<file path="config.mk">
export PLATFORM = asap7
export DESIGN_NAME = pulse_rr_scheduler
export DESIGN_NICKNAME = d
export VERILOG_FILES = /design/src/rtl/pulse_sched_pkg.sv /design/src/rtl/req_edge_det.sv /design/src/rtl/pulse_rr_scheduler.sv
export SDC_FILE = /design/constraint.sdc
export NUM_CORES = 1
export LEC_CHECK = 0
export BUFFER_PORTS_ARGS = -buffer_cell BUFx4_ASAP7_75t_R
export CAP_MARGIN = 10
export CORE_ASPECT_RATIO = 1.25
export CORE_MARGIN = 1
export CORE_UTILIZATION = 25
export CORNER = BC
export CTS_CLUSTER_SIZE = 10
export DETAILED_ROUTE_END_ITERATION = 8
export HOLD_SLACK_MARGIN = 5.0
export PLACE_DENSITY = 0.52
export RECOVER_POWER = 100
export SETUP_SLACK_MARGIN = 50.0
export SLEW_MARGIN = 30
export SYNTH_ARGS = -nofsm -noshare
export SYNTH_HDL_FRONTEND = slang
export SYNTH_SLANG_ARGS = --single-unit
</file>
<file path="constraint.sdc">
# times in ps, capacitances in fF
create_clock -name CLK -period 177 [get_ports CLK]
set_clock_uncertainty 5 [all_clocks]
set_input_delay 35.4 -clock CLK [delete_from_list [all_inputs] [get_ports CLK]]
set_output_delay 35.4 -clock CLK [all_outputs]
set_load 0.5 [all_outputs]
</file>
<file path="src/rtl/pulse_sched_pkg.sv">
// rtl/pulse_sched_pkg.sv - shared types, defaults and width helper for the pulse round-robin scheduler
package pulse_sched_pkg;

    typedef enum logic [1:0] {
        IDLE  = 2'd0,
        ISSUE = 2'd1,
        WAIT  = 2'd2
    } sched_state_t;

    localparam int DEFAULT_N       = 4;
    localparam int DEFAULT_TIMEOUT = 255;

    // Never returns 0 so a degenerate count still yields a legal vector width.
    function automatic int width_for(input int value);
        return (value <= 2) ? 1 : $clog2(value);
    endfunction

endpackage

</file>
<file path="src/rtl/req_edge_det.sv">
// rtl/req_edge_det.sv - N-wide rising-edge detector on level requests
module req_edge_det #(
    parameter int W = 4
) (
    input  logic         CLK,
    input  logic         RST,
    input  logic [W-1:0] req,
    output logic [W-1:0] rise
);

    logic [W-1:0] req_prev;

    always_ff @(posedge CLK or negedge RST) begin
        if (!RST) begin
            req_prev <= '0;
        end else begin
            req_prev <= req;
        end
    end

    assign rise = req & ~req_prev;

endmodule

</file>
<file path="src/rtl/pulse_rr_scheduler.sv">
// rtl/pulse_rr_scheduler.sv - round-robin sharing of one pulse-triggered resource among N requesters
module pulse_rr_scheduler
    import pulse_sched_pkg::*;
#(
    parameter int  N       = DEFAULT_N,
    parameter int  TIMEOUT = DEFAULT_TIMEOUT,
    localparam int CNT_W   = width_for(TIMEOUT + 1),
    localparam int ID_W    = width_for(N)
) (
    input  logic            CLK,
    input  logic            RST,
    input  logic [N-1:0]    req,
    input  logic            done,
    output logic            start,
    output logic [ID_W-1:0] grant_id,
    output logic            busy,
    output logic [N-1:0]    pending,
    output logic            ovf_pulse,
    output logic            timeout_pulse
);

    sched_state_t     state;
    logic [ID_W-1:0]  rr_ptr;
    logic [CNT_W-1:0] watchdog;
    logic [N-1:0]     rise;
    logic [N-1:0]     grant_mask;
    logic [N-1:0]     ovf_vec;
    logic [N-1:0]     pending_nxt;
    logic [ID_W:0]    pick;
    logic             do_grant;

    // Returns {found, index}; scanning downward lets the entry nearest rr_ptr win.
    function automatic logic [ID_W:0] rr_pick(input logic [N-1:0] pend, input logic [ID_W-1:0] ptr);
        logic [ID_W:0] res;
        int            idx;
        res = '0;
        for (int k = N - 1; k >= 0; k--) begin
            idx = (int'(ptr) + k) % N;
            if (pend[idx]) begin
                res = {1'b1, ID_W'(idx)};
            end
        end
        return res;
    endfunction

    req_edge_det #(.W(N)) u_req_edge_det (
        .CLK  (CLK),
        .RST  (RST),
        .req  (req),
        .rise (rise)
    );

    assign pick        = rr_pick(pending, rr_ptr);
    assign do_grant    = (state == IDLE) && pick[ID_W];
    assign grant_mask  = do_grant ? (N'(1) << pick[ID_W-1:0]) : '0;
    // A fresh edge on the bit being granted re-arms it rather than counting as overflow.
    assign ovf_vec     = rise & pending & ~grant_mask;
    assign pending_nxt = (pending & ~grant_mask) | rise;

    always_ff @(posedge CLK or negedge RST) begin
        if (!RST) begin
            state         <= IDLE;
            start         <= 1'b0;
            grant_id      <= '0;
            busy          <= 1'b0;
            pending       <= '0;
            ovf_pulse     <= 1'b0;
            timeout_pulse <= 1'b0;
            rr_ptr        <= '0;
            watchdog      <= '0;
        end else begin
            pending       <= pending_nxt;
            ovf_pulse     <= |ovf_vec;
            timeout_pulse <= 1'b0;
            case (state)
                IDLE: begin
                    if (do_grant) begin
                        grant_id <= pick[ID_W-1:0];
                        rr_ptr   <= (pick[ID_W-1:0] == ID_W'(N - 1)) ? '0 : pick[ID_W-1:0] + ID_W'(1);
                        start    <= 1'b1;
                        busy     <= 1'b1;
                        state    <= ISSUE;
                    end
                end
                ISSUE: begin
                    start    <= 1'b0;
                    watchdog <= '0;
                    state    <= WAIT;
                end
                WAIT: begin
                    if (done) begin
                        busy  <= 1'b0;
                        state <= IDLE;
                    end else if (watchdog == CNT_W'(TIMEOUT - 1)) begin
                        busy          <= 1'b0;
                        timeout_pulse <= 1'b1;
                        state         <= IDLE;
                    end else if (watchdog != '1) begin
                        watchdog <= watchdog + CNT_W'(1);
                    end
                end
                default: begin
                    start <= 1'b0;
                    busy  <= 1'b0;
                    state <= IDLE;
                end
            endcase
        end
    end

endmodule

</file>
-- After elaboration in Yosys (flattened, before gate mapping)
Index checks and enable logic that the tools add are counted.
- output and inout bits: 10
- word-level logic and storage cells: 87
- flip-flop bits (word level): 26
- order comparisons: 4
- shift operators: 1
- eq/ne operators: 10
- add/subtract/negate cells: 5
- bitwise logic cells: 12
- muxes and demuxes: 33
- reduce and logical (&&, ||, !) cells: 12
- operators by type and width (kind ; number):
    $mux 8 ; 3
    $and 4x4->4 ; 4
    $pmux 8 s2 ; 1
    $mux 1 ; 13
    $lt 3x4->1 const B ; 3
    $mux 3 ; 4
    $add 8x1->8 const B ; 1
    $bmux 1 s2 ; 4
    $eq 8x8->1 const B ; 1
    $mux 2 ; 4
    $ne 2x2->1 const B ; 4
    $ne 8x8->1 const B ; 1
    $not 4->4 ; 2
    $pmux 2 s3 ; 1
    $reduce_and 2->1 ; 3
    $reduce_or 2->1 ; 3
    $add 2x1->2 const B ; 2
    $add 2x2->2 const B ; 2
    $eq 2x2->1 const B ; 2
    $mux 4 ; 1
    $or 4x4->4 ; 1
    $reduce_and 4->1 ; 1
    $reduce_or 4->1 ; 1
    $shl 1x2->4 const A ; 1
    other kinds (11) ; 14

-- Logic depth before layout (Yosys ltp)
Gate-level depths: netlist of the first run.
- word-level depth: 15
- mapped depth: 7

-- Modules after synthesis
From an unflattened synthesis of the first run, not the netlist that was laid out.
- cell total of the unflattened synthesis: 126
- area, all modules: 19.246 um^2
- modules (own cells, without submodules) (module ; area an instance (um^2) ; instances ; seq. area each (um^2) ; cells each):
    pulse_rr_scheduler ; 17.102 ; 1 ; 8.340 ; 117
    req_edge_det ; 2.143 ; 1 ; 1.516 ; 9

-- Worst setup path before layout of the first run
No wires, ideal clock.
- path kind: register to register
- start: register pending[1]
- end: register ovf_pulse
- cell stages (with the launch flop): 8
- path slack: -16.9 ps
- arrival: 182.9 ps
- buffers on the path: 1
- required time: 166.0 ps
- setup time: 6.0 ps
- path through: DFFASRHQNx1 BUFx6f AND4x1 OR3x2 INVx5 OA31x2 AOI211x1 OR4x1
- cells in the longest elaborated chain, start to end: 12
- elaborated cells on any way between the ends: 22
- classes of those cells: shift: 1; mux: 16; bitwise: 3; reduce/logical: 2
- RTL lines (what ; line ; RTL):
    from (decl) ; pulse_rr_scheduler.sv:17 ; output logic [N-1:0] pending,
    from (signal assigned) ; pulse_rr_scheduler.sv:72 ; pending <= pending_nxt;
    $bmux 1 s2 ; pulse_rr_scheduler.sv:39 ; if (pend[idx]) begin
    $mux 1 (implied by the code) (2 in a row) ; pulse_rr_scheduler.sv:39 ;
    $mux 3 (4 in a row) ; pulse_rr_scheduler.sv:39 ;
    $shl 1x2->4 or $logic_and 1x1->1 (tied branches) ; pulse_rr_scheduler.sv:55, pulse_rr_scheduler.sv:54 ;
    $mux 4 ; pulse_rr_scheduler.sv:55 ; assign grant_mask = do_grant ? (N'(1) << pick[ID_W-1:0]) : '0;
    $not 4->4 ; pulse_rr_scheduler.sv:57 ; assign ovf_vec = rise & pending & ~grant_mask;
    $and 4x4->4 * ; pulse_rr_scheduler.sv:57 ;
    $reduce_or 4->1 * ; pulse_rr_scheduler.sv:73 ; ovf_pulse <= |ovf_vec;
    to (signal assigned) ; pulse_rr_scheduler.sv:73 ;
    to (decl) ; pulse_rr_scheduler.sv:18 ; output logic ovf_pulse,
Every way passes the cells marked *; elsewhere a longest branch is shown, timed or not. The select of a mux whose other input is x is not followed.
A chain may end at the register's enable or synchronous reset.

-- Worst setup path after layout of the first run
Ends and elaborated chain as after synthesis.

==> run_results.csv, run 1 <==
group,metric,value,unit
worst_setup_path,path_class,"reg2reg",
global_route,gr-total-overflow,0,
global_route,grt_pass1_wl,603,um
worst_setup_path,crit_arrival,220,ps
detailed_routing,routed_wl,371,um
layout,drive_gt1_frac,0.4608,
worst_setup_path,critPathCaptureType,"flip-flop",
layout,nets,225,
sta,slew_headroom,0.7346,
worst_setup_path,timing.rr.end,"ovf_pulse",
layout,area_growth,49.81,%
worst_setup_path,rr_startpoint,"pending[1]",
job,cap_viol_max_count,0,
global_route,grt_pass1_vias,1401,
detailed_routing,vias,1437,
worst_setup_path,path_common_cell,"OR4x1",
clock_network,path_clk_slew,35,ps
yosys,synth_compound_area_frac,0.1985,
yosys,ys_seq_area_frac,0.5180,
yosys,synth_top_area_frac,0.5180,
worst_setup_path,critPathRequiredTime,208,ps
yosys,synth_area_leader_cell,"DFFASRHQNx1",
sta,rsz0062_at_grt,"yes",
place,io_buffer_count,16,
place,dp_slack,-12.69,ps
detailed_routing,drcViolationCount,0,
outcome,violations,"setup timing",
worst_setup_path,r2r_setup_slack,-12,ps
layout,antenna_cells,0,
floorplanning,rows,35,
worst_setup_path,cp_slowest_cell,"DFFASRHQNx1",
detailed_routing,drt_iter0_drc,12,
worst_setup_path,path_cells,"BUFx3 -> NOR2x1 -> AO221x1 -> OR4x1 -> OA21x2 -> OR4x1",
yosys,netlist_area,19.03,um2
floorplanning,ios,17,
clock_network,root_buffer,"BUFx2",
power_and_ir_drop,power.density,41720,nW/um2
clock_network,cts_inserted_buffers,3,
sta,clock.fmax,5293,MHz
yosys,synthXorXnorAreaFrac,0.03372,
outcome,status,"finished with violations",
sta,tightest_slew,84.92,ps
yosys,avgSynthCellArea,0.1522,um2
yosys,yosys.area_share.adder,0,
yosys,yosys.area_share.simple,0.1831,
clock_network,cts_tree,"done",
yosys,synth-warning-count,1,
worst_hold_path,hold_class,"in2async",
worst_setup_path,cp-start-kind,"flip-flop",
detailed_routing,dr_wl_m4,19,um
sta,fin_ws,-11.93,ps
floorplanning,die_y,11.75,um
yosys,synth_area_leaders,"DFFASRHQNx1 52%, AO21x1 5.5%, INVx1 4.4%",
detailed_routing,wl_m2,145,um
sta,fin_crit,188.9,ps
global_route,grt_max_degree,27,
place,hpwl,263.2,um
floorplanning,core,73.48,um2
clock_network,htreeDepth,1,
floorplanning,start_util,0.2589,
layout,fin_area,28.50,um2
detailed_routing,routedWlPerCell,1.293,um
worst_setup_path,reg2regPathDepth,6,
global_route,grt_util_all_layers,0.03989,
yosys,synth_cell_types,28,
yosys,synth-seq-cells,26,
power_and_ir_drop,ir_drop,0.008272,V
detailed_routing,m3_wirelength,200,um
place,placed_area,25.56,um2
clock_network,clock_path_buffers,2,
yosys,synth_comb_area_leader,"compound AO/OA/AOI/OAI gates",
worst_setup_path,critPathMaxFanout,4,
yosys,synthCells,125,
floorplanning,die-area,115.2,um2
power_and_ir_drop,cellLeakagePower,15.41,nW
detailed_routing,top_layer,"M5",
clock_network,clock_sinks,26,
detailed_routing,drtPass1Iterations,4,
sta,period_share,1.067,
detailed_routing,via_per_inst,5.007,
sta,slew_viol_final,0,
place,gp_congestion,0.5212,
clock_network,clk_latency,38,ps
worst_setup_path,max_stage_delay,49,ps
floorplanning,die_width,9.802,um
sta,setup_violations,9,
sta,hold_viol,0,
detailed_routing,ant_nets,0,
[cells in the final DEF (no fill, tap or decap), types with 2 or more instances in the layout]
cell | Yosys | layout
INVx2 | 0 | 4
OR4x1 | 5 | 5
AND3x1 | 7 | 7
NAND2x1 | 9 | 8
OR2x2 | 2 | 2
AND4x1 | 3 | 3
OR3x1 | 4 | 4
INVx1 | 19 | 14
AOI21x1 | 2 | 2
XNOR2x2 | 3 | 3
OA21x2 | 8 | 8
BUFx4 | 0 | 11
OAI21x1 | 2 | 2
BUFx3 | 0 | 35
DFFASRHQNx1 | 26 | 26
TIEHIx1 | 1 | 26
AO21x1 | 12 | 12
AOI211x1 | 2 | 2
AND2x2 | 3 | 3
AO22x2 | 0 | 2
BUFx2 | 2 | 16
BUFx6f | 1 | 7
NOR2x1 | 3 | 3
INVx3 | 0 | 2
[through the flow]
stage | hold WS [ps] | utilization | setup TNS, ps | instances | total power, W
6_report | 11.08 | 0.3879 | -37.95 | 287 | 0.001189
5_1_grt | 11.76 | 0.3879 | -94.90 | 287 | 0.001233
4_1_cts | 7.302 | 0.3839 | -24.57 | 282 | 0.001173
3_5_place_dp | 33.04 | 0.3478 | -13.98 | 256 | 0.0009661
3_3_place_gp | 32.87 | 0.3478 | -11.32 | 256 | 0.0009696
2_1_floorplan | 13.50 | - | -24.91 | 150 | 0.0007503
[report_power, final]
group	internal, W	switching [W]
Sequential	0.000281	0.0000451
Clock	0.0000268	0.0000711
Combinational	0.000443	0.000322
[worst max path at each step]
stage / start / slack (ps) / to / cells past startpoint
global route: pending[0] / -16 / ovf_pulse / 5
floorplan: pending[1] / -13 / ovf_pulse / 7
CTS: pending[0] / -12 / ovf_pulse / 5
global placement: pending[1] / -11 / ovf_pulse / 6
finish: pending[1] / -12 / ovf_pulse / 6
detailed placement: pending[1] / -13 / ovf_pulse / 6
[Yosys cell counts]
cell type    count
INVx5            1
AO21x1          12
OR5x1            1
AOI21x1          2
OR3x1            4
AND2x2           3
OR4x1            5
XOR2x2           1
OR3x2            1
OA211x2          1
OA21x2           8
AO221x1          2
AOI211x1         2
AND3x1           7
BUFx2            2
TIEHIx1          1
INVx1           19
DFFASRHQNx1     26
NOR2x1           3
AND4x1           3
OR2x2            2
XNOR2x2          3
OAI21x1          2
NAND2x1          9
OA31x2           1
AOI221x1         1
AO22x1           2
BUFx6f           1
[registers in the layout (all words and copies together), names as in the netlist]
| name | cells |
|---|---|
| watchdog | 8 |
| pending | 4 |
| u_req_edge_det.req_prev | 4 |
| grant_id | 2 |
| rr_ptr | 2 |
| state | 2 |
| busy | 1 |
| ovf_pulse | 1 |
| start | 1 |
| timeout_pulse | 1 |
[critical path, delay by kind of cell, from the launching register on]
family / cells / cell delay [ps]
AO/OA/AOI/OAI: 2 / 45
buffers and inverters: 1 / 19
flip-flops: 1 / 49
AND/OR/NAND/NOR: 3 / 67
[what timing repair did]
action | CTS | global route
endpoints found under the setup margin | 32 | 32
hold endpoints to repair | 30 | 0
pin swaps | 14 | 8
setup buffers | 13 | 5
resized for setup | 25 | 2
hold buffers | 9 | 0
[kinds of logic (layout without fill, tap and decap cells)]
group,after synthesis,count (layout)
xor+xnor,4,4
buf+inv,23,90
simple gates,38,38
other cells,1,26
flops,26,26
compound gates,33,33
[layout make-up]
class                           instances  area, um2
Clock buffer                            3     0.2187
Clock inverter                          1    0.07290
Fill cell                             357      44.98
Inverter                               20      1.021
Multi-Input combinational cell         75      8.004
Sequential cell                        26      9.856
Tap cell                               70      2.041
Tie cell                               26      1.137
Timing Repair Buffer                   66      6.153
[metal layers]
layer	GRT usage	vias to the layer above
M1	-	584
M2	0.08106	804
M3	0.08765	40
M4	0.01323	9
M5	0.01105	0
M6	0	0
M7	0	-
No activity file was read; power rests on OpenSTA's default activity.
==> run 2, diff against run 1 <==
--- a/config.mk
+++ b/config.mk
@@ -5,7 +5,6 @@
 export SDC_FILE = /design/constraint.sdc
 export NUM_CORES = 1
 export LEC_CHECK = 0
-export BUFFER_PORTS_ARGS = -buffer_cell BUFx4_ASAP7_75t_R
 export CAP_MARGIN = 10
 export CORE_ASPECT_RATIO = 1.25
 export CORE_MARGIN = 1
@@ -13,8 +12,9 @@
 export CORNER = BC
 export CTS_CLUSTER_SIZE = 10
 export DETAILED_ROUTE_END_ITERATION = 8
+export DONT_BUFFER_PORTS = 1
 export HOLD_SLACK_MARGIN = 5.0
-export PLACE_DENSITY = 0.52
+export PLACE_DENSITY = 0.5
 export RECOVER_POWER = 100
 export SETUP_SLACK_MARGIN = 50.0
 export SLEW_MARGIN = 30
==> constraint.sdc (replaced) <==
# times in ps, capacitances in fF
create_clock -name CLK -period 168 [get_ports CLK]
set_clock_uncertainty 5 [all_clocks]
set_input_delay 33.6 -clock CLK [delete_from_list [all_inputs] [get_ports CLK]]
set_output_delay 33.6 -clock CLK [all_outputs]
set_load 0.5 [all_outputs]
==> run 2 against run 1 <==
The run still ends with setup timing unresolved. First-iteration DRC count is 75% higher. Combinational power is 7.8% lower. Routed wire length is 3.5% higher. Critical path type unchanged. Critical endpoint unchanged.
==> run_results.csv, run 2 (same netlist as run 1, synthesis figures left out) <==
group,metric,value,unit
detailed_routing,ant_nets,0,
layout,fillers,388,
layout,area_growth,41.61,%
power_and_ir_drop,combPwrFrac,0.602,
power_and_ir_drop,p_sw_frac,0.3730,
detailed_routing,routedWlPerCell,1.412,um
place,io_buffer_count,0,
outcome,violations,"setup timing",
floorplanning,start_util,0.2589,
layout,layout_common_cells,"32 x BUFx3, 26 x DFFASRHQNx1, 26 x TIEHIx1, 17 x BUFx2, 14 x INVx1",
floorplanning,core,73.48,um2
floorplanning,die_width,9.802,um
outcome,status,"finished with violations",
detailed_routing,drt_iter0_drc,21,
worst_setup_path,crit_arrival,222,ps
worst_hold_path,hold_class,"in2async",
layout,top_register,"watchdog",
clock_network,path_clk_slew,32,ps
worst_setup_path,critPathRequiredTime,201,ps
floorplanning,die-area,115.2,um2
global_route,grt_pass1_wl,627,um
worst_setup_path,cp-start-kind,"flip-flop",
job,cap_viol_max_count,0,
place,gp_congestion,0.5702,
layout,antenna_cells,0,
sta,rsz0062_at_grt,"yes",
worst_setup_path,path_class,"reg2reg",
power_and_ir_drop,intPower,0.0007348,W
sta,setup_violations,17,
sta,clock.fmax,5282,MHz
floorplanning,die_y,11.75,um
layout,drive_gt1_frac,0.4109,
layout,largest_register_ffs,8,
detailed_routing,drcViolationCount,0,
sta,slew_viol_final,0,
layout,final_common_cell,"BUFx3",
clock_network,root_buffer,"BUFx2",
global_route,grt_pass1_vias,1400,
layout,fin_cells,272,
power_and_ir_drop,netSwitchingPower,0.0004371,W
clock_network,clock_sinks,26,
power_and_ir_drop,ir_drop,0.006486,V
detailed_routing,via_per_inst,5.254,
layout,reg_top3,"watchdog (8), pending (4), u_req_edge_det.req_prev (4)",
sta,slew_headroom,0.7379,
worst_setup_path,critPathCaptureType,"flip-flop",
detailed_routing,vias,1429,
floorplanning,rows,35,
sta,tightest_slew,83.87,ps
clock_network,clock_path_buffers,2,
place,hpwl,289.2,um
sta,fin_ws,-21.32,ps
power_and_ir_drop,clkPwrFrac,0.103,
power_and_ir_drop,cellLeakagePower,13.92,nW
power_and_ir_drop,power.density,43500,nW/um2
detailed_routing,drtPass1Iterations,2,
detailed_routing,routed_wl,384,um
sta,period_share,1.127,
clock_network,htreeDepth,1,
power_and_ir_drop,seqPwrFrac,0.295,
global_route,gr-total-overflow,0,
place,dp_slack,-23.17,ps
global_route,grt_util_all_layers,0.04199,
clock_network,cts_inserted_buffers,3,
sta,hold_viol,0,
place,dp.cells,245,
clock_network,cts_tree,"done",
worst_setup_path,critPathMaxFanout,4,
global_route,grt_max_degree,27,
clock_network,clk_latency,37,ps
sta,fin_crit,189.3,ps
layout,nets,210,
floorplanning,ios,17,
==> run 2: cell count changes in the layout (fill, tap and decap cells not counted) <==
cell | previous run | this run
BUFx4 | 11 | 0
BUFx3 | 35 | 32
BUFx6f | 7 | 5
AO22x1 | 0 | 1
AO22x2 | 2 | 1
BUFx2 | 16 | 17
BUFx8 | 0 | 1
INVx2 | 4 | 3
NAND2x1 | 8 | 9
NAND2x2 | 1 | 0
==> run 2: layout make-up <==
class / count / area, um2 / area share
clock buffers: 4 / 0.3937 / 0.01461
inverters: 20 / 1.035 / 0.03842
multi-input cells: 75 / 7.932 / 0.2944
flip-flops and latches: 26 / 9.856 / 0.3658
well taps: 70 / 2.041 / 0.07576
tie cells: 26 / 1.137 / 0.04221
repair buffers: 51 / 4.549 / 0.1688
==> run 2: power by group through the flow <==
stage / clock network, W / registers [W] / logic, W
detailed placement: 0 / 0.000358 / 0.000605
finish: 0.000121 / 0.000346 / 0.000706
CTS: 0.000126 / 0.000346 / 0.000675
global route: 0.000132 / 0.000352 / 0.000736
floorplan: 0 / 0.000356 / 0.000434
global placement: 0 / 0.000357 / 0.000599
==> run 2: routing by layer <==
metal / wire length (um) / part of all wire / vias up / global-route usage
M4: 25 / 0.065 / 10 / 0.01462
M3: 208 / 0.54 / 56 / 0.09444
M5: 6 / 0.016 / 0 / 0.009941
M1: - / - / 554 / -
M7: 0 / 0 / - / 0
M6: 0 / 0 / 0 / 0
M2: 143 / 0.37 / 809 / 0.08362
==> run 2: timing repair <==
item	4_1_cts	5_1_grt
setup buffers	6	3
setup endpoints to repair	32	32
hold buffers	14	0
cloned	0	0
pin swaps	17	3
resized for setup	9	3
endpoints found under the hold margin	34	0
==> run 2: worst max-delay path, stage by stage, from the launching register on <==
cell and delay, ps:
DFFASRHQNx1 50, BUFx3 19, NOR2x1 8, AO221x1 28, OR4x1 33, OA21x2 20, OR4x1 26
==> run 2: through the flow <==
stage | hold slack [ps] | cell area (um2) | TNS [ps] | util | power, W
after CTS | 10.76 | 26.61 | -125.9 | 0.3621 | 0.001147
after floorplan | 11.70 | 20.19 | -93.51 | - | 0.0007905
after global routing | 9.602 | 26.94 | -237.6 | 0.3667 | 0.001220
after global placement | 12.31 | 24.42 | -58.90 | 0.3323 | 0.0009554
after detailed placement | 12.27 | 24.42 | -76.67 | 0.3323 | 0.0009626
final | 12.27 | 26.94 | -146.4 | 0.3667 | 0.001172
==> run 2: worst paths after layout <==
check	start	end	slack, ps	depth (start not counted)
max	pending[1]	ovf_pulse	-21	6
min	RST	watchdog[6]	12	2
max reg2reg	pending[1]	ovf_pulse	-21	6
min reg2reg	u_req_edge_det.req_prev[3]	pending[3]	39	1
max in group asynchronous	RST	pending[2]	127	2
min in group CLK	req[1]	u_req_edge_det.req_prev[1]	12	3
==> run 3, diff against run 2 <==
--- a/config.mk
+++ b/config.mk
@@ -8,13 +8,13 @@
 export CAP_MARGIN = 10
 export CORE_ASPECT_RATIO = 1.25
 export CORE_MARGIN = 1
-export CORE_UTILIZATION = 25
+export CORE_UTILIZATION = 50
 export CORNER = BC
 export CTS_CLUSTER_SIZE = 10
 export DETAILED_ROUTE_END_ITERATION = 8
 export DONT_BUFFER_PORTS = 1
 export HOLD_SLACK_MARGIN = 5.0
-export PLACE_DENSITY = 0.5
+export PLACE_DENSITY = 0.78
 export RECOVER_POWER = 100
 export SETUP_SLACK_MARGIN = 50.0
 export SLEW_MARGIN = 30
==> run 3 against run 2 <==
The flow still finishes with violations (setup timing). Critical path depth stayed put. Maximum frequency grew 0.29%. Final cell count shrank 7.4%. Global-route usage up 2.8 points. Sequential power is essentially flat. Sequential cell count did not move. Setup slack gained 0.54 ps. Largest power group unchanged.
==> run_results.csv, run 3 (same netlist as run 1, synthesis figures left out) <==
group,metric,value,unit
sta,fin_ws,-20.78,ps
layout,final_common_cell,"BUFx3",
sta,slew_viol_final,0,
worst_setup_path,critPathMaxFanout,4,
worst_setup_path,critPathRequiredTime,197,ps
detailed_routing,ant_nets,0,
global_route,grt_max_degree,27,
detailed_routing,drtPass1Iterations,2,
clock_network,clk_latency,36,ps
worst_setup_path,crit_arrival,218,ps
clock_network,cts_inserted_buffers,3,
power_and_ir_drop,p_sw_frac,0.3735,
power_and_ir_drop,clkPwrFrac,0.100,
layout,layout_common_cells,"31 x BUFx3, 26 x DFFASRHQNx1, 26 x TIEHIx1, 18 x BUFx2, 14 x INVx1",
sta,tightest_slew,80.45,ps
place,hpwl,269.4,um
layout,antenna_cells,0,
clock_network,cts_tree,"done",
layout,multi_input_area,7.990,um2
detailed_routing,routedWlPerCell,1.425,um
sta,clock.fmax,5297,MHz
sta,setup_tns,-124.3,ps
power_and_ir_drop,cellLeakagePower,13.81,nW
detailed_routing,via_per_inst,5.631,
outcome,status,"finished with violations",
sta,hold_viol,0,
place,io_buffer_count,0,
power_and_ir_drop,netSwitchingPower,0.0004364,W
layout,fin_cells,252,
place,placed_area,23.66,um2
layout,fin_area,26.35,um2
global_route,grt_pass1_vias,1386,
power_and_ir_drop,intPower,0.0007321,W
power_and_ir_drop,seqPwrFrac,0.297,
floorplanning,die_y,8.896,um
layout,seqCellArea,9.856,um2
sta,period_share,1.124,
detailed_routing,drcViolationCount,0,
global_route,grt_util_all_layers,0.06969,
clock_network,clock_sinks,26,
floorplanning,start_util,0.5168,
sta,rsz0062_at_grt,"yes",
place,dp.cells,223,
layout,nets,210,
global_route,gr-total-overflow,0,
global_route,grt_pass1_wl,608,um
place,gp_congestion,0.5109,
sta,setup_violations,15,
clock_network,clock_path_buffers,2,
job,cap_viol_max_count,0,
worst_setup_path,critPathCaptureType,"flip-flop",
clock_network,path_clk_slew,30,ps
layout,reg_top3,"watchdog (8), pending (4), u_req_edge_det.req_prev (4)",
floorplanning,rows,25,
sta,slew_headroom,0.7486,
worst_setup_path,cp-start-kind,"flip-flop",
worst_hold_path,hold_class,"in2reg",
clock_network,htreeDepth,1,
power_and_ir_drop,combPwrFrac,0.602,
layout,area_growth,38.47,%
floorplanning,die-area,66.87,um2
layout,fillers,186,
floorplanning,die_width,7.517,um
place,dp_slack,-22.19,ps
detailed_routing,vias,1419,
layout,drive_gt1_frac,0.4158,
outcome,violations,"setup timing",
layout,largest_register_ffs,8,
power_and_ir_drop,power.density,44350,nW/um2
detailed_routing,drt_iter0_drc,37,
layout,top_register,"watchdog",
worst_setup_path,path_class,"reg2reg",
floorplanning,ios,17,
power_and_ir_drop,ir_drop,0.01701,V
detailed_routing,routed_wl,359,um
sta,fin_crit,188.8,ps
floorplanning,core,36.81,um2
clock_network,root_buffer,"BUFx2",
==> run 3: repair_timing <==
item	CTS	global route
hold buffers	14	0
resized for setup	11	2
setup buffers	8	3
setup endpoints to repair	32	32
endpoints found under the hold margin	34	0
pin swaps	16	6
==> run 3: per-layer routing <==
metal,vias to the layer above,track usage,wire (um)
M2,777,0.1336,114
M7,-,0,0
M4,11,0.02072,33
M3,77,0.1617,202
M1,554,-,-
M5,0,0.01827,8
M6,0,0,0
==> run 3: metrics by stage <==
stage | hold slack, ps | total power (W) | utilization
after global placement | 12.24 | 0.0009416 | 0.6428
after detailed placement | 12.21 | 0.0009511 | 0.6428
final | 12.55 | 0.001169 | 0.7156
after floorplan | 11.70 | 0.0007905 | -
after global routing | 11.37 | 0.001208 | 0.7156
after CTS | 12.02 | 0.001157 | 0.7097
==> run 3: layout make-up <==
type                            count  share of cell area
Sequential cell                    26              0.3741
Multi-Input combinational cell     75              0.3033
Timing Repair Buffer               51              0.1710
Tap cell                           50             0.05534
Tie cell                           26             0.04317
Inverter                           20             0.03818
Clock buffer                        4             0.01494
==> run 3: path summary, 6_finish.rpt <==
path,slack (ps),cells after the start,end,startpoint
max,-21,6,ovf_pulse,pending[1]
min,13,3,u_req_edge_det.req_prev[2],req[2]
max reg2reg,-21,6,ovf_pulse,pending[1]
min reg2reg,41,1,pending[2],u_req_edge_det.req_prev[2]
max in group asynchronous,128,2,watchdog[5],RST
min in group asynchronous,13,2,grant_id[0],RST
==> run 3: critical path: stages, from the launching register on <==
cell,delay [ps]
DFFASRHQNx1,50
BUFx3,17
NOR2x1,6
AO221x1,28
OR4x1,33
OA21x2,19
OR4x1,26
==> run 3: power by group through the flow <==
| stage | Combinational (W) | Clock [W] | Sequential [W] |
|---|---|---|---|
| after floorplan | 0.000434 | 0 | 0.000356 |
| after global placement | 0.000585 | 0 | 0.000357 |
| after detailed placement | 0.000593 | 0 | 0.000358 |
| after CTS | 0.000689 | 0.000120 | 0.000348 |
| after global routing | 0.000732 | 0.000125 | 0.000351 |
| final | 0.000704 | 0.000117 | 0.000347 |
